===== config.mk =====
export PLATFORM = ihp-sg13g2
export DESIGN_NAME = io_bus_responder
export DESIGN_NICKNAME = d
export VERILOG_FILES = /design/src/rtl/io_bus_responder.sv
export SDC_FILE = /design/constraint.sdc
export NUM_CORES = 1
export LEC_CHECK = 0
export BUFFER_PORTS_ARGS = -buffer_cell sg13g2_buf_2
export CAP_MARGIN = 40
export CORE_UTILIZATION = 43
export CTS_BUF_LIST = sg13g2_buf_16
export DETAILED_ROUTE_END_ITERATION = 7
export GPL_TIMING_DRIVEN = 0
export PLACE_DENSITY = 0.75
export SLEW_MARGIN = 20
export SYNTH_ARGS = -nofsm -noshare
export SYNTH_HDL_FRONTEND = slang
export SYNTH_SLANG_ARGS = --single-unit

===== constraint.sdc =====
create_clock -name clk -period 1.3 [get_ports clk]
set_input_delay 0.065 -clock clk [delete_from_list [all_inputs] [get_ports clk]]
set_output_delay 0.065 -clock clk [all_outputs]
set_load 0.03 [all_outputs]

===== src/rtl/io_bus_responder.sv =====
// IO bus responder: decodes CPU IO bus, holds LED/segment registers, returns switch/button input (optional IO_CYCLE_CNT_EN adds cycle counter at 0x18).
// Latency: writes visible one cycle after the write edge; io_din is combinational from io_addr; button press -> in_valid in DEBOUNCE_CYC+3 cycles.
// Backpressure: segment writes while out_ready=0 are dropped and flagged in out_drop; presses while in_valid=1 are dropped and flagged in in_ovf.
module io_bus_responder #(
    parameter int DEBOUNCE_CYC = 16,
    parameter int DISP_HOLD    = 8
) (
    input  logic        clk,
    input  logic        rst_n,
    input  logic [7:0]  io_addr,
    input  logic [31:0] io_dout,
    input  logic        io_we,
    output logic [31:0] io_din,
    input  logic [15:0] sw,
    input  logic        btn,
    output logic [15:0] led,
    output logic [31:0] seg_data
);

    localparam int DB_W   = $clog2(DEBOUNCE_CYC + 1);
    localparam int HOLD_W = $clog2(DISP_HOLD + 1);

    localparam logic [7:0] ADDR_LED      = 8'h00;
    localparam logic [7:0] ADDR_STAT_OUT = 8'h04;
    localparam logic [7:0] ADDR_SEG      = 8'h08;
    localparam logic [7:0] ADDR_STAT_IN  = 8'h0C;
    localparam logic [7:0] ADDR_IN_DATA  = 8'h10;
    localparam logic [7:0] ADDR_SW       = 8'h14;
    localparam logic [7:0] ADDR_CYC      = 8'h18;

    logic              out_ready;
    logic              out_drop;
    logic [HOLD_W-1:0] hold_cnt;

    logic              in_valid;
    logic              in_ovf;
    logic [15:0]       in_data;

    logic              btn_s1;
    logic              btn_s2;
    logic [DB_W-1:0]   db_cnt;
    logic              db_lvl;
    logic              db_lvl_q;
    logic              press;

    logic              wr_led;
    logic              wr_stat_out;
    logic              wr_seg;
    logic              wr_stat_in;

    assign wr_led      = io_we && (io_addr == ADDR_LED);
    assign wr_stat_out = io_we && (io_addr == ADDR_STAT_OUT);
    assign wr_seg      = io_we && (io_addr == ADDR_SEG);
    assign wr_stat_in  = io_we && (io_addr == ADDR_STAT_IN);

    // Press is the rising edge of the debounced level, exactly one cycle wide.
    assign press = db_lvl & ~db_lvl_q;

    // LED register.
    always_ff @(posedge clk or negedge rst_n) begin
        if (!rst_n) begin
            led <= '0;
        end else if (wr_led) begin
            led <= io_dout[15:0];
        end
    end

    // Segment register with display hold timer; writes during the hold are dropped and flagged.
    always_ff @(posedge clk or negedge rst_n) begin
        if (!rst_n) begin
            seg_data  <= '0;
            out_ready <= 1'b1;
            out_drop  <= 1'b0;
            hold_cnt  <= '0;
        end else begin
            if (hold_cnt != '0) begin
                hold_cnt <= hold_cnt - HOLD_W'(1);
                if (hold_cnt == HOLD_W'(1)) begin
                    out_ready <= 1'b1;
                end
            end
            // out_ready=1 implies hold_cnt=0, so an accepted write never races the expiry above.
            if (wr_seg) begin
                if (out_ready) begin
                    seg_data  <= io_dout;
                    out_ready <= 1'b0;
                    hold_cnt  <= HOLD_W'(DISP_HOLD);
                end else begin
                    out_drop  <= 1'b1;
                end
            end else if (wr_stat_out) begin
                out_drop <= 1'b0;
            end
        end
    end

    // Two-flop synchronizer for the asynchronous button.
    always_ff @(posedge clk or negedge rst_n) begin
        if (!rst_n) begin
            btn_s1 <= 1'b0;
            btn_s2 <= 1'b0;
        end else begin
            btn_s1 <= btn;
            btn_s2 <= btn_s1;
        end
    end

    // Debounce: flip the level after DEBOUNCE_CYC consecutive mismatching cycles; any match restarts the count.
    always_ff @(posedge clk or negedge rst_n) begin
        if (!rst_n) begin
            db_cnt   <= '0;
            db_lvl   <= 1'b0;
            db_lvl_q <= 1'b0;
        end else begin
            db_lvl_q <= db_lvl;
            if (btn_s2 != db_lvl) begin
                if (db_cnt == DB_W'(DEBOUNCE_CYC - 1)) begin
                    db_lvl <= btn_s2;
                    db_cnt <= '0;
                end else begin
                    db_cnt <= db_cnt + DB_W'(1);
                end
            end else begin
                db_cnt <= '0;
            end
        end
    end

    // Input capture: a status clear on the same edge takes effect before the press is applied.
    always_ff @(posedge clk or negedge rst_n) begin
        if (!rst_n) begin
            in_valid <= 1'b0;
            in_ovf   <= 1'b0;
            in_data  <= '0;
        end else begin
            if (press) begin
                if (in_valid && !wr_stat_in) begin
                    in_ovf <= 1'b1;
                end else begin
                    in_valid <= 1'b1;
                    in_data  <= sw;
                    in_ovf   <= 1'b0;
                end
            end else if (wr_stat_in) begin
                in_valid <= 1'b0;
                in_ovf   <= 1'b0;
            end
        end
    end

`ifdef IO_CYCLE_CNT_EN
    logic [31:0] cyc_cnt;

    // Free-running cycle counter; a write to its address restarts it from zero.
    always_ff @(posedge clk or negedge rst_n) begin
        if (!rst_n) begin
            cyc_cnt <= '0;
        end else if (io_we && (io_addr == ADDR_CYC)) begin
            cyc_cnt <= '0;
        end else begin
            cyc_cnt <= cyc_cnt + 32'd1;
        end
    end
`endif

    // Read mux, combinational from the address; unmapped addresses read zero.
    always_comb begin
        io_din = '0;
        case (io_addr)
            ADDR_LED:      io_din = {16'b0, led};
            ADDR_STAT_OUT: io_din = {30'b0, out_drop, out_ready};
            ADDR_SEG:      io_din = seg_data;
            ADDR_STAT_IN:  io_din = {30'b0, in_ovf, in_valid};
            ADDR_IN_DATA:  io_din = {16'b0, in_data};
            ADDR_SW:       io_din = {16'b0, sw};
`ifdef IO_CYCLE_CNT_EN
            ADDR_CYC:      io_din = cyc_cnt;
`endif
            default:       io_din = '0;
        endcase
    end

endmodule


===== ihp-sg13g2_excerpts/config.mk =====
# From ihp-sg13g2/config.mk (excerpt)
# A value set with ?= is a default, which the design's own settings replace.
export DONT_USE_CELLS += \
sg13g2_lgcp_1 \
sg13g2_sighold \
sg13g2_slgcp_1 \
sg13g2_dfrbp_2
export IO_PLACER_V ?= Metal2
export IO_PLACER_H ?= Metal3
export CORE_MARGIN ?= 17.5
export PLACE_DENSITY ?= 0.65
export MIN_ROUTING_LAYER    ?= Metal2
export MAX_ROUTING_LAYER    ?= Metal5

===== ihp-sg13g2_excerpts/tech.lef =====
# From ihp-sg13g2/lef/sg13g2_tech.lef (excerpt)
LAYER Metal2
  TYPE ROUTING ;
  DIRECTION VERTICAL ;
  PITCH 0.48 ;
  WIDTH 0.20 ;
END Metal2
LAYER Metal3
  TYPE ROUTING ;
  DIRECTION HORIZONTAL ;
  PITCH 0.42 ;
  WIDTH 0.20 ;
END Metal3
LAYER Metal4
  TYPE ROUTING ;
  DIRECTION VERTICAL ;
  PITCH 0.48 ;
  WIDTH 0.20 ;
END Metal4
LAYER Metal5
  TYPE ROUTING ;
  DIRECTION HORIZONTAL ;
  PITCH 0.42 ;
  WIDTH 0.20 ;
END Metal5
# From ihp-sg13g2/lef/sg13g2_stdcell.lef (excerpt)
SITE CoreSite
  CLASS CORE ;
  SIZE 0.48 BY 3.78 ;
END CoreSite

===== ihp-sg13g2_excerpts/setRC.tcl =====
# From ihp-sg13g2/setRC.tcl (excerpt)
# Resistance in kohm and capacitance in pF, per um of wire. Final timing uses extracted values instead.
set_layer_rc -layer Metal2 -resistance 2.53519E-03 -capacitance 1.69121E-04
set_layer_rc -layer Metal3 -resistance 1.54329E-03 -capacitance 1.82832E-04
set_layer_rc -layer Metal4 -resistance 6.31424E-04 -capacitance 1.66454E-04
set_layer_rc -layer Metal5 -resistance 6.84051E-04 -capacitance 8.57431E-05
set_wire_rc -signal -resistance 2.07259E-03 -capacitance 1.73072E-04
set_wire_rc -clock -resistance 2.48603E-03 -capacitance 1.44812E-04

===== ihp-sg13g2_excerpts/cells.lib =====
/* Excerpt of the cell library that the flow read, with its values unchanged. It holds, for a
   selection of cell families, the type with the most instances after synthesis (run 1). It also
   covers part of the worst setup path after layout (run 1). Some of that path's arcs have their
   delay table, with only the index points near the path's slews and loads. Of an arc's conditions,
   only those that set its delay on the path are kept. Everything else is left out. */
/* ihp-sg13g2/lib/sg13g2_stdcell_typ_1p20V_25C.lib */
library (sg13g2_stdcell_typ_1p20V_25C) {
  delay_model : table_lookup;
  capacitive_load_unit (1,pf);
  leakage_power_unit : "1pW";
  time_unit : "1ns";
  voltage_unit : "1V";
  nom_temperature : 25;
  nom_voltage : 1.2;
  operating_conditions (sg13g2_stdcell_typ_1p20V_25C) {
    process : 1;
    temperature : 25;
    voltage : 1.2;
  }
  lu_table_template (TIMING_DELAY_7x7ds1) {
    variable_1 : input_net_transition;
    variable_2 : total_output_net_capacitance;
  }
  cell (sg13g2_a21o_1) {
    area : 12.7008;
    pin (X) {
      direction : "output";
      function : "((A1*A2)+B1)";
      timing () {
        related_pin : "A2";
        timing_sense : positive_unate;
        timing_type : combinational;
        when : "!B1";
        cell_fall (TIMING_DELAY_7x7ds1) {
          index_1 ("0.0966, 0.174");
          index_2 ("0.001, 0.0234, 0.039");
          values ( \
            "0.131804, 0.196942, 0.23306", \
            "0.153553, 0.220067, 0.256482" \
          );
        }
      }
    }
    pin (A1) {
      direction : "input";
      capacitance : 0.00271758;
      rise_capacitance : 0.00270998;
      fall_capacitance : 0.00272519;
    }
    pin (A2) {
      direction : "input";
      capacitance : 0.00280734;
      rise_capacitance : 0.00285139;
      fall_capacitance : 0.00276328;
    }
    pin (B1) {
      direction : "input";
      capacitance : 0.00263163;
      rise_capacitance : 0.00269596;
      fall_capacitance : 0.00256731;
    }
  }
  cell (sg13g2_and2_1) {
    area : 9.072;
    cell_leakage_power : 137.61;
    pin (X) {
      direction : "output";
      function : "(A*B)";
    }
    pin (A) {
      direction : "input";
      capacitance : 0.00254256;
      rise_capacitance : 0.00254437;
      fall_capacitance : 0.00254074;
    }
    pin (B) {
      direction : "input";
      capacitance : 0.00253612;
      rise_capacitance : 0.0025895;
      fall_capacitance : 0.00248274;
    }
  }
  cell (sg13g2_buf_4) {
    area : 14.5152;
    pin (X) {
      direction : "output";
      function : "A";
      timing () {
        related_pin : "A";
        timing_sense : positive_unate;
        timing_type : combinational;
        cell_fall (TIMING_DELAY_7x7ds1) {
          index_1 ("0.0186, 0.0966");
          index_2 ("0.001, 0.0936, 0.156");
          values ( \
            "0.0624446, 0.126646, 0.162059", \
            "0.0998451, 0.165055, 0.200625" \
          );
        }
      }
    }
    pin (A) {
      direction : "input";
      capacitance : 0.00370215;
      rise_capacitance : 0.0038592;
      fall_capacitance : 0.00354511;
    }
  }
  cell (sg13g2_dfrbpq_1) {
    area : 48.9888;
    cell_leakage_power : 510.516;
    pin (Q) {
      direction : "output";
      function : "IQ";
    }
    pin (CLK) {
      direction : "input";
      capacitance : 0.00276968;
      rise_capacitance : 0.00296935;
      fall_capacitance : 0.00253673;
    }
    pin (D) {
      direction : "input";
      capacitance : 0.00141962;
      rise_capacitance : 0.00140953;
      fall_capacitance : 0.00142972;
    }
    pin (RESET_B) {
      direction : "input";
      capacitance : 0.00508666;
      rise_capacitance : 0.00509659;
      fall_capacitance : 0.00507838;
    }
    ff (IQ,IQN) {
      clear : "RESET_B'";
      clocked_on : "CLK";
      next_state : "D";
    }
  }
  cell (sg13g2_mux2_1) {
    area : 18.144;
    cell_leakage_power : 246.339;
    pin (X) {
      direction : "output";
      function : "(!S*A0)+(S*A1)";
      timing () {
        related_pin : "S";
        timing_sense : negative_unate;
        timing_type : combinational;
        when : "(A0 * !A1)";
        cell_rise (TIMING_DELAY_7x7ds1) {
          index_1 ("0.0966, 0.174, 0.3294");
          index_2 ("0.001, 0.0234, 0.039");
          values ( \
            "0.148863, 0.218209, 0.261906", \
            "0.169573, 0.238893, 0.282511", \
            "0.198968, 0.268352, 0.312032" \
          );
        }
      }
    }
    pin (A0) {
      direction : "input";
      capacitance : 0.00278055;
      rise_capacitance : 0.00282301;
      fall_capacitance : 0.00273808;
    }
    pin (A1) {
      direction : "input";
      capacitance : 0.00288461;
      rise_capacitance : 0.0029269;
      fall_capacitance : 0.00284232;
    }
    pin (S) {
      direction : "input";
      capacitance : 0.00505031;
      rise_capacitance : 0.00509659;
      fall_capacitance : 0.00500403;
    }
  }
  cell (sg13g2_nand2_1) {
    area : 7.2576;
    cell_leakage_power : 81.2456;
    pin (Y) {
      direction : "output";
      function : "!(A*B)";
    }
    pin (A) {
      direction : "input";
      capacitance : 0.00288593;
      rise_capacitance : 0.00292764;
      fall_capacitance : 0.00284422;
    }
    pin (B) {
      direction : "input";
      capacitance : 0.00297812;
      rise_capacitance : 0.00309603;
      fall_capacitance : 0.0028602;
    }
  }
  cell (sg13g2_nand4_1) {
    area : 10.8864;
    pin (Y) {
      direction : "output";
      function : "!(A*B*C*D)";
      timing () {
        related_pin : "C";
        timing_sense : negative_unate;
        timing_type : combinational;
        cell_fall (TIMING_DELAY_7x7ds1) {
          index_1 ("0.0966, 0.174, 0.3294, 0.6408");
          index_2 ("0.001, 0.0234");
          values ( \
            "0.10484, 0.287102", \
            "0.122763, 0.31317", \
            "0.149237, 0.359991", \
            "0.184844, 0.43981" \
          );
        }
      }
    }
    pin (A) {
      direction : "input";
      capacitance : 0.00287103;
      rise_capacitance : 0.00290247;
      fall_capacitance : 0.00283958;
    }
    pin (B) {
      direction : "input";
      capacitance : 0.00301034;
      rise_capacitance : 0.00310698;
      fall_capacitance : 0.00291369;
    }
    pin (C) {
      direction : "input";
      capacitance : 0.00302907;
      rise_capacitance : 0.00313842;
      fall_capacitance : 0.00291972;
    }
    pin (D) {
      direction : "input";
      capacitance : 0.00299934;
      rise_capacitance : 0.00312127;
      fall_capacitance : 0.00287742;
    }
  }
  cell (sg13g2_nor4_2) {
    area : 21.7728;
    pin (Y) {
      direction : "output";
      function : "!(A+B+C+D)";
      timing () {
        related_pin : "B";
        timing_sense : negative_unate;
        timing_type : combinational;
        cell_rise (TIMING_DELAY_7x7ds1) {
          index_1 ("0.0186, 0.0966");
          index_2 ("0.001, 0.0468");
          values ( \
            "0.106402, 0.381209", \
            "0.131772, 0.407908" \
          );
        }
      }
    }
    pin (A) {
      direction : "input";
      capacitance : 0.00575888;
      rise_capacitance : 0.00569235;
      fall_capacitance : 0.0058254;
    }
    pin (B) {
      direction : "input";
      capacitance : 0.00571716;
      rise_capacitance : 0.00569981;
      fall_capacitance : 0.0057345;
    }
    pin (C) {
      direction : "input";
      capacitance : 0.00567206;
      rise_capacitance : 0.00570015;
      fall_capacitance : 0.00564397;
    }
    pin (D) {
      direction : "input";
      capacitance : 0.00553397;
      rise_capacitance : 0.00571868;
      fall_capacitance : 0.00534926;
    }
  }
}

# Word level (Yosys, flattened, before mapping)
# Cells that the tools add are included.
# classes
n_addsub,2
n_eq_ne,10
muxes,18
n_bitwise,3
n_reduce_logical,15
# op_table
operator,n
$pmux 32 s6,1
$eq 8x4->1 const B,2
$eq 8x5->1 const B,2
$mux 1,12
$mux 4,3
$mux 5,2
$reduce_and 2->1,5
$eq 8x3->1 const B,1
$logic_not 8->1,1
$add 5x1->5 const B,1
$eq 5x4->1 const B,1
$logic_and 1x1->1,5
$eq 4x1->1 const B,1
$ne 2x2->1 const B,2
$reduce_bool 2->1,2
$reduce_bool 4->1,1
$sub 4x1->4 const B,1
$not 1->1,2
$and 1x1->1,1
$logic_not 1->1,1
$ne 1x1->1,1
# totals
register_bits,81
inputBits,60
output_inout_bits,80
word_cells,61

# Logic depth before layout (Yosys ltp)
# Gate-level depths: netlist (run 1).
# logic_depth
ltp_word,6
depth_mapped,7
ltp_nobuf,4

# Worst setup path after synthesis (run 1)
# No wires, ideal clock.
# synth_path
kind,input to register
from,input io_addr[4]
to,register seg_data[10]
arrival_time_ns,0.935
t_required_ns,1.177
slack_ns,0.242
path_stages,7
path_buffers,3
path_cell_list,buf_16 nor4_2 nand3_1 nor3_2 buf_8 buf_16 mux2_1
# synth_via
elab_chain_cells,3
# synth_rtl
item,line,source
"start, declared",10,"input logic [7:0] io_addr,"
$eq 8x4->1,53,assign wr_seg = io_we && (io_addr == ADDR_SEG);
$logic_and 1x1->1,53,
$reduce_and 2->1 (no source line),-,
"end signal, assigned",85,seg_data <= io_dout;
"end, declared",17,output logic [31:0] seg_data
# Every way passes these cells.
# A chain may end at the register's enable or synchronous reset.

# Worst setup path in the final report (run 1)
# layout_path
from,input io_addr[4]
to,register in_data[7]
# layout_via
elab_chain_cells,6
# layout_rtl
item,line,source
$eq 8x4->1,54,assign wr_stat_in = io_we && (io_addr == ADDR_STAT_IN);
$logic_and 1x1->1,54,
$logic_not 1->1,137,if (in_valid && !wr_stat_in) begin
$logic_and 1x1->1,137,
$not 1->1 (no source line),-,
$reduce_and 2->1 (no source line),-,
"end signal, assigned",141,in_data <= sw;
"end, declared",37,logic [15:0] in_data;
# Every way passes these cells.

# Use of the excerpt's cells after synthesis (run 1)
# synth_cell_usage
cell_type,n,total_area_um2
dfrbpq_1,81,3968.1
mux2_1,80,1451.5
and2_1,23,208.7
nand2_1,18,130.6
nand4_1,3,32.7
a21o_1,2,25.4
nor4_2,1,21.8
other types (21),96,1158.8
all cells,304,6997.6

# Cell delays on the worst setup path of the routed design (run 1)
# Extracted parasitics: loads include the wires, and delays are computed at the effective capacitance, not at the whole load.
# layout_launch
kind,input to register
input_arrival_ns,0.0650
# layout_arcs
cell_type,arc,edges,input_wire_delay_ns,in_slew_ns,fanout,load_cap_pF,arc_delay_ns,out_arrival_ns
buf_16,A->X,fall->fall,0.0002,0.0003,3,0.0216,0.0580,0.1232
buf_4,A->X,fall->fall,0.0003,0.0194,8,0.0613,0.1040,0.2275
nor4_2,B->Y,fall->rise,0.0012,0.0605,4,0.0179,0.2217,0.4504
nand4_1,C->Y,rise->fall,0.0003,0.2028,3,0.0103,0.2086,0.6593
a21o_1,A2->X,fall->fall,0.0000,0.1605,1,0.0101,0.1766,0.8359
buf_8,A->X,fall->fall,0.0001,0.0482,7,0.0724,0.1020,0.9379
buf_16,A->X,fall->fall,0.0014,0.0420,3,0.0205,0.0777,1.0170
buf_2,A->X,fall->fall,0.0002,0.0206,8,0.0584,0.1360,1.1532
mux2_1,S->X,fall->rise,0.0010,0.0979,1,0.0058,0.1640,1.3183
# layout_path_end
arrival_time_ns,1.3184
t_required_ns,1.3903
slack_ns,0.0719

==> out/metrics.yaml, run 1 <==
run_status:
  status: "finished with violations"
  violations: "max-fanout violations"
logic_synthesis:
  synth_nets: 364
  avgSynthCellArea_um2: 23.02
  ys_warn_count: 1
  yosysTopAreaCell: "dfrbpq_1"
  synth_top_area_share_pct: 56.71
  synth_cell_type_count: 28
  ys_ff_latch: 81
  yosys-top-cells-area: "dfrbpq_1, mux2_1, buf_16"
  synth_cells: 304
  seq_area_frac_synth_pct: 56.71
  synth.cell_area_mm2: 0.006998
  synth_flop_cell: "dfrbpq_1"
critical_path:
  cp_top_family: "buffers and inverters"
  cp-start-kind: "input port"
  path_class: "in -> reg"
  critPathSlowestCell: "nor4_2"
  worstRegToRegCells: 6
  timing.rr.start: "db_lvl"
  cp_max_fo: 8
  cp_num_buf_inv: 5
  crit_chain: "buf_16 -> buf_4 -> nor4_2 -> nand4_1 -> a21o_1 -> buf_8 -> buf_16 -> buf_2 -> mux2_1"
  arrival_ns: 1.32
  cpMostUsedCell: "buf_16"
  crit_required_ns: 1.39
  cp-end-kind: "flop"
  max_stage_delay_ns: 0.22
  reg2reg_slack_ns: 0.27
  rr_endpoint: "in_data[7]"
routing:
  vias: 3053
  routed-wl-metal4_um: 355
  drt-initial-drc-count: 123
  viasPerCell: 5.951
  wl_metal3_mm: 7.114
  drc: 0
  ant_nets: 0
  drtPass1Iterations: 4
  route.layer.metal2.wl_mm: 8.586
  top_layer_used: "Metal4"
  routed_wl_mm: 16.06
  avgRoutedWirePerCell_um: 31.30
power_and_ir_drop:
  pwr-share-comb_pct: 6.0
  p_seq_share_pct: 52.9
  clkPwrFrac_pct: 41.0
  internal_power_w: 0.005601
  ir_worst_vdd_uv: 30170
  pwr_density_cell_mw_per_mm2: 706.5
  p_leak_nw: 485.6
  switching_share_pct: 16.31
  power_switching_w: 0.001092
  power_w: 0.006694
sta:
  drv_fanout: 1
  drv_slew: 0
  fin_crit_sh_pct: 94.47
  fin_crit_ns: 1.228
  worst_slack_ns: 0.07193
  worstMarginPinSlew_ns: 0.2686
  hold_viol: 0
  fmax_mhz: 814.3
  final-setup-viol-count: 0
  maxSlewHeadroom_pct: 89.29
  hold_ws_ns: 0.04353
  fin_skew_ns: 0.008375
  rsz0062_at_grt: "no"
clocking:
  cts_root_buf: "buf_16"
  cts_buffer_depth: 2
  cts_buffers: 17
  cts.sinks: 81
  cts_tree: "done"
  h-tree-depth: 4
  clk_pin_slew_worst_paths_ns: 0.02
  clk_latency_ns: 0.22
hold_path:
  min_from: "io_dout[25]"
  hold_path_end: "seg_data[25]"
  hold_path_class: "in -> reg"
  holdPathStages: 2
place:
  hpwl_mm: 12.62
  place_inst: 467
  port_buffers: 137
  dp_slack_ns: -0.4589
  place_area_mm2: 0.008430
  gp_congestion: 0.5843
global_route:
  grt_max_degree: 17
  first_global_vias: 3189
  grt_pass1_wl_mm: 23.59
  antenna_found_initial: 0
  overflow: 0
  grt_usage_pct: 8.141
die:
  die_h_um: 162.6
  ios: 140
  start_util_pct: 44.11
  die_x_um: 162.6
  core-area_mm2: 0.01587
  die_area_mm2: 0.02643
  fp-row-count: 33
  tapCellCount: 0
finish:
  final_area_mm2: 0.009475
  antennaDiodeCount: 0
  fin_nets: 560
  fin_cells: 513
  layout-drive-gt1-share_pct: 35.87
  syn2layout_area_growth_pct: 35.39
run:
  cap_violations: 0
## routing by layer
metal	up-vias	GRT usage, %
Metal5	-	0
Metal3	65	12.95
Metal1	1560	-
Metal2	1428	20.42
Metal4	0	0
## worst register-to-register path, stage by stage, from the launching register on
cell and delay (ns):
dfrbpq_1 0.23, nand2b_1 0.07, a21o_1 0.13, buf_8 0.10, buf_16 0.08, buf_2 0.14
mux2_1 0.17
## final cells by class
| cell class | instances | area, um2 |
|---|---|---|
| plain buffers | 18 | 362.9 |
| clock buffers | 17 | 771.1 |
| clock inverters | 15 | 81.65 |
| fillers | 773 | 6392 |
| inverters | 4 | 21.77 |
| repair buffers | 177 | 1606 |
| flip-flops and latches | 81 | 3968 |
| multi-input cells | 201 | 2664 |
## registers in the layout (all words and copies together) (netlist names)
| register | cells |
|---|---|
| db_cnt | 5 |
| hold_cnt | 4 |
| led | 16 |
| in_data | 16 |
| seg_data | 32 |
| out_drop | 1 |
| db_lvl | 1 |
| db_lvl_q | 1 |
| btn_s2 | 1 |
| in_ovf | 1 |
| in_valid | 1 |
| out_ready | 1 |
| btn_s1 | 1 |
## timing repair
action / CTS / global route
gates resized for setup: 10 / 12
hold buffers: 1 / 0
setup buffers: 1 / 12
endpoints found under the hold margin: 1 / 0
pin swaps: 2 / 5
endpoints found under the setup margin: 67 / 41
## power groups by stage
stage / Clock, W / Sequential (W) / Combinational (W)
floorplan: 0 / 0.00362 / 0.000134
global placement: 0 / 0.00357 / 0.000371
CTS: 0.00277 / 0.00354 / 0.000399
finish: 0.00275 / 0.00354 / 0.000403
detailed placement: 0 / 0.00357 / 0.000395
global route: 0.00287 / 0.00355 / 0.000431
## stage by stage
stage	util (%)	setup TNS, ns
2_1_floorplan	-	0
3_3_place_gp	51.94	-1.736
3_5_place_dp	53.13	-21.24
4_1_cts	58.82	0
5_1_grt	59.71	0
6_report	59.71	0
## cell families (layout without fill, tap and decap cells)
group / Yosys count / count (layout) / synth area share (%)
AO/OA/AOI/OAI: 39 / 39 / 5.541
AND/OR/NAND/NOR: 76 / 76 / 9.646
buffers and inverters: 22 / 231 / 5.445
flip-flops: 81 / 81 / 56.71
XOR/XNOR: 4 / 4 / 0.8297
multiplexers: 82 / 82 / 21.83
## cell usage after synthesis (all sizes together), types with 2 or more instances
cell type,instances
a21o,2
a21oi,5
a22oi,15
and2,23
buf,18
dfrbpq,81
inv,4
mux2,80
mux4,2
nand2,18
nand2b,5
nand3,3
nand4,3
nor2,10
nor2b,2
nor3,7
nor4,2
o21ai,17
xnor2,2
xor2,2
## cell usage in the layout, fill, tap and decap left out, drive strengths merged, types with 7 or more instances in the layout
cell type / instances
o21ai: 17
nor2: 10
mux2: 80
nand2: 18
a22oi: 15
buf: 211
dfrbpq: 81
nor3: 7
inv: 19
and2: 23
## worst max path at each step
stage               slack [ns]      endpoint        from  depth (start not counted)
floorplan                 0.24  seg_data[10]  io_addr[4]                          7
global placement         -0.12     io_din[8]  io_addr[0]                          7
detailed placement       -0.46  seg_data[11]  io_addr[4]                          9
CTS                      0.003    io_din[14]  io_addr[0]                          7
global route            0.0008    io_din[14]  io_addr[0]                          9
finish                    0.07    in_data[7]  io_addr[4]                          9
Note: power is estimated with default switching activity, not from simulation.
==> run 2: changes to the inputs <==
Settings changed: CTS_BUF_LIST sg13g2_buf_16 to sg13g2_buf_8, PLACE_DENSITY 0.75 to default, PLACE_DENSITY_LB_ADDON from default to 0.2.
==> run 2 against run 1 <==
Net effect: the run still ends with max-fanout violations unresolved; hold slack got worse by 0.016 ns; clock-buffer cell count unchanged; utilization fell by 2.1 points; critical path type unchanged.
==> out/metrics.yaml, run 2 (same netlist as run 1, synthesis figures left out) <==
die:
  die_h_um: 162.6
  core-area_mm2: 0.01587
  fp-row-count: 33
  tapCellCount: 0
  ios: 140
  start_util_pct: 44.11
  die_area_mm2: 0.02643
  die_x_um: 162.6
critical_path:
  cp-start-kind: "input port"
  cp-end-kind: "flop"
  arrival_ns: 1.31
  crit_required_ns: 1.41
  cp_max_fo: 8
  path_class: "in -> reg"
hold_path:
  hold_path_class: "in -> reg"
run_status:
  violations: "max-fanout violations"
  status: "finished with violations"
power_and_ir_drop:
  power_w: 0.005617
  pwr_density_cell_mw_per_mm2: 614.4
  ir_worst_vdd_uv: 10010
  p_leak_nw: 487.2
clocking:
  clk_pin_slew_worst_paths_ns: 0.03
  cts_root_buf: "buf_8"
  cts_buffer_depth: 2
  clk_latency_ns: 0.23
  cts_tree: "done"
  cts.sinks: 81
  h-tree-depth: 4
  cts_buffers: 17
finish:
  seqCellArea_mm2: 0.003968
  reg.largest.list: "seg_data x32, in_data x16, led x16"
  fin_cells: 513
  fillers: 833
  syn2layout_area_growth_pct: 30.65
  largest_reg_flops: 32
  multi_input_area_mm2: 0.002671
  antennaDiodeCount: 0
  layout-drive-gt1-share_pct: 35.48
  final_cell_mix: "buf_2, dfrbpq_1, mux2_1"
  fin_nets: 560
  regMostFlops: "seg_data"
  utilization_pct: 57.62
  final_common_cell: "buf_2"
routing:
  drtPass1Iterations: 4
  drc: 0
  routed_wl_mm: 15.75
  drt-initial-drc-count: 167
  viasPerCell: 5.741
  avgRoutedWirePerCell_um: 30.71
  ant_nets: 0
  vias: 2945
sta:
  maxSlewHeadroom_pct: 90.18
  fin_crit_ns: 1.204
  fin_skew_ns: 0.005177
  setup_tns_ns: 0
  worstMarginPinSlew_ns: 0.2461
  drv_slew: 0
  drv_fanout: 1
  fin_crit_sh_pct: 92.60
  rsz0062_at_grt: "no"
  fmax_mhz: 830.7
  hold_viol: 0
  final-setup-viol-count: 0
global_route:
  first_global_vias: 3221
  antenna_found_initial: 0
  overflow: 0
  grt_pass1_wl_mm: 23.43
  grt_usage_pct: 8.118
  grt_max_degree: 17
place:
  port_buffers: 137
  hpwl_mm: 12.56
  gp_congestion: 0.5941
  place_inst: 468
run:
  cap_violations: 0
run 2: changes by cell type in the layout (fill, tap and decap cells not counted):
cell / change
buf_4: -5
buf_1: -4
nor3_1: -1
buf_16: -17
nor3_2: +1
buf_2: +2
buf_8: +17
dlygate4sd3_1: +7
run 2: report_power, final:
group | switching (W) | internal [W] | total [W]
Combinational | 0.000211 | 0.000200 | 0.000411
Sequential | 0.0000500 | 0.00349 | 0.00354
Clock | 0.000683 | 0.000986 | 0.00167
Total | 0.000943 | 0.00467 | 0.00562
run 2: metrics by stage:
step,hold slack (ns),cell area (um2),setup slack (ns)
2_1_floorplan,0.09723,6998,0.2425
3_3_place_gp,0.1573,8241,-0.05577
3_5_place_dp,0.1580,8437,-0.4454
4_1_cts,0.01197,8974,0.0002233
5_1_grt,0.0001580,9143,0.001627
6_report,0.02722,9143,0.09626
run 2: path summary, 6_finish.rpt:
kind | start | to | slack, ns | depth (start not counted)
min | io_dout[30] | seg_data[30] | 0.03 | 2
max reg2reg | db_lvl | in_data[8] | 0.28 | 6
max | io_addr[4] | in_data[8] | 0.1 | 9
min reg2reg | btn_s1 | btn_s2 | 0.20 | 0
max in group asynchronous | rst_n | in_data[13] | 0.54 | 4
min in group asynchronous | rst_n | seg_data[11] | 0.20 | 2
run 2: final cells by class:
class                           instances  area share [%]
Timing Repair Buffer                  177           17.90
Multi-Input combinational cell        201           29.21
Buffer                                 18           3.969
Clock buffer                           17           4.386
Inverter                                4          0.2381
Sequential cell                        81           43.40
Clock inverter                         15          0.8930
run 2: timing repair:
| action | CTS | global route |
|---|---|---|
| setup buffers | 2 | 3 |
| gates resized for setup | 7 | 11 |
| endpoints found under the setup margin | 57 | 37 |
| endpoints found under the hold margin | 1 | 7 |
| pin swaps | 2 | 2 |
| hold buffers | 1 | 7 |
run 2: routing by layer:
layer | vias to the layer above | wire [um] | global-route usage (%)
Metal5 | - | 0 | 0
Metal4 | 0 | 275 | 0.1561
Metal3 | 40 | 7354 | 13.69
Metal2 | 1351 | 8124 | 19.20
Metal1 | 1554 | - | -
run 2: critical path, cell delays in order:
cell and delay [ns]:
buf_16 0.06, buf_2 0.14, nor4_2 0.17, nand4_1 0.22, a21o_1 0.18, buf_8 0.10, buf_16 0.08, buf_2 0.14
mux2_1 0.16
==> run 3: changes to the inputs <==
Settings changed: MAX_ROUTING_LAYER from default to Metal4.
==> run 3 against run 2 <==
Net effect: final cell count fell by 1.4%; via count decreased by 0.58%; setup slack gained 0.0029 ns; critical path type unchanged; clock skew decreased by 0.0030 ns; highest routed layer unchanged; first-iteration DRC count grew 3.0%; power shrank 0.25%; non-clock buffer count decreased by 7; largest cell class unchanged; the flow still finishes with violations (max-fanout violations); critical path depth stayed put; clock power about the same; fmax grew 0.24%; utilization fell by 0.72 points.
==> out/metrics.yaml, run 3 (same netlist as run 1, synthesis figures left out) <==
run_status:
  status: "finished with violations"
  violations: "max-fanout violations"
finish:
  regMostFlops: "seg_data"
  final_common_cell: "buf_2"
  final_cell_mix: "buf_2, dfrbpq_1, mux2_1"
  reg.largest.list: "seg_data x32, in_data x16, led x16"
  layout-drive-gt1-share_pct: 35.97
  largest_reg_flops: 32
  antennaDiodeCount: 0
  multi_input_area_mm2: 0.002671
  syn2layout_area_growth_pct: 29.01
  seqCellArea_mm2: 0.003968
  fin_nets: 553
  fillers: 852
clocking:
  clk_pin_slew_worst_paths_ns: 0.03
  cts_buffers: 17
  clk_latency_ns: 0.23
  cts_buffer_depth: 2
  cts_tree: "done"
  cts_root_buf: "buf_8"
  cts.sinks: 81
  h-tree-depth: 4
routing:
  routed_wl_mm: 15.59
  ant_nets: 0
  vias: 2928
  drt-initial-drc-count: 172
  drtPass1Iterations: 4
  drc: 0
  avgRoutedWirePerCell_um: 30.80
  viasPerCell: 5.787
sta:
  final-setup-viol-count: 0
  worst_slack_ns: 0.09919
  fin_crit_ns: 1.201
  maxSlewHeadroom_pct: 90.13
  fmax_mhz: 832.8
  hold_ws_ns: 0.02729
  hold_viol: 0
  drv_fanout: 1
  fin_crit_sh_pct: 92.37
  worstMarginPinSlew_ns: 0.2476
  drv_slew: 0
  rsz0062_at_grt: "no"
  fin_skew_ns: 0.002183
global_route:
  grt_usage_pct: 11.28
  first_global_vias: 3249
  grt_max_degree: 17
  overflow: 0
  grt_pass1_wl_mm: 23.48
  antenna_found_initial: 0
critical_path:
  crit_chain: "buf_16 -> buf_2 -> nor4_2 -> nand4_1 -> a21o_1 -> buf_8 -> buf_16 -> buf_2 -> mux2_1"
  critPathSlowestCell: "nand4_1"
  arrival_ns: 1.31
  reg2reg_slack_ns: 0.28
  path_class: "in -> reg"
  max_stage_delay_ns: 0.22
  cp_max_fo: 8
  cp-start-kind: "input port"
  crit_required_ns: 1.41
  cp_top_family: "buffers and inverters"
  cp_num_buf_inv: 5
  cp-end-kind: "flop"
die:
  fp-row-count: 33
  die_h_um: 162.6
  core-area_mm2: 0.01587
  die_x_um: 162.6
  tapCellCount: 0
  start_util_pct: 44.11
  die_area_mm2: 0.02643
  ios: 140
power_and_ir_drop:
  ir_worst_vdd_uv: 10000
  p_leak_nw: 490.0
  power_w: 0.005603
  pwr_density_cell_mw_per_mm2: 620.6
place:
  gp_congestion: 0.7469
  dp_slack_ns: -0.4454
  hpwl_mm: 12.56
  port_buffers: 137
hold_path:
  hold_path_class: "in -> reg"
run:
  cap_violations: 0
-- run 3: changes by cell type in the layout (fill, tap and decap cells not counted), sizes merged --
cell	before	now
dlygate4sd3	8	1
-- run 3: final timing paths --
path | start | endpoint | cells after the start
worst max-delay path | io_addr[4] | in_data[11] | 9
worst min-delay path | io_dout[27] | seg_data[27] | 2
worst max register to register | db_lvl | in_data[11] | 6
worst min register to register | btn_s1 | btn_s2 | 0
max in group asynchronous | rst_n | in_data[13] | 4
min in group asynchronous | rst_n | seg_data[11] | 2
-- run 3: metrics by stage --
stage,util [%],std cells,TNS (ns),cell area [um2]
floorplan,-,304,0,6998
global placement,51.94,441,-1.001,8241
detailed placement,53.17,468,-18.93,8437
CTS,56.56,503,0,8974
global route,56.90,506,0,9028
finish,56.90,506,0,9028
-- run 3: power breakdown --
part	internal [W]	switching, W
logic	0.000189	0.000208
registers	0.00349	0.0000498
clock network	0.000986	0.000682
-- run 3: layout make-up --
type                       count  area share (%)
sequential                    81           43.95
clock buffer                  17           4.441
inverter                       4          0.2412
multi-input combinational    201           29.58
buffer                        18           4.019
timing repair buffer         170           16.86
clock inverter                15          0.9043
-- run 3: per-layer routing --
metal | routed length [um] | track usage [%] | up-vias | share of wire [%]
Metal3 | 7370 | 13.67 | 46 | 47
Metal4 | 328 | 0.1561 | 0 | 2.1
Metal2 | 7887 | 19.29 | 1338 | 51
Metal1 | - | - | 1544 | -
Metal5 | 0 | - | - | 0
-- run 3: worst reg2reg max path, delay by kind of cell, from the launching register on --
kind | cells | stage delay (ns)
compound gates | 1 | 0.13
flops | 1 | 0.23
mux | 1 | 0.16
simple gates | 1 | 0.07
buf+inv | 3 | 0.32
-- run 3: timing repair --
action	4_1_cts	5_1_grt
setup buffers	2	3
resized for setup	7	11
endpoints found under the setup margin	57	49
pin swaps	2	2
hold endpoints to repair	1	0
hold buffers	1	0
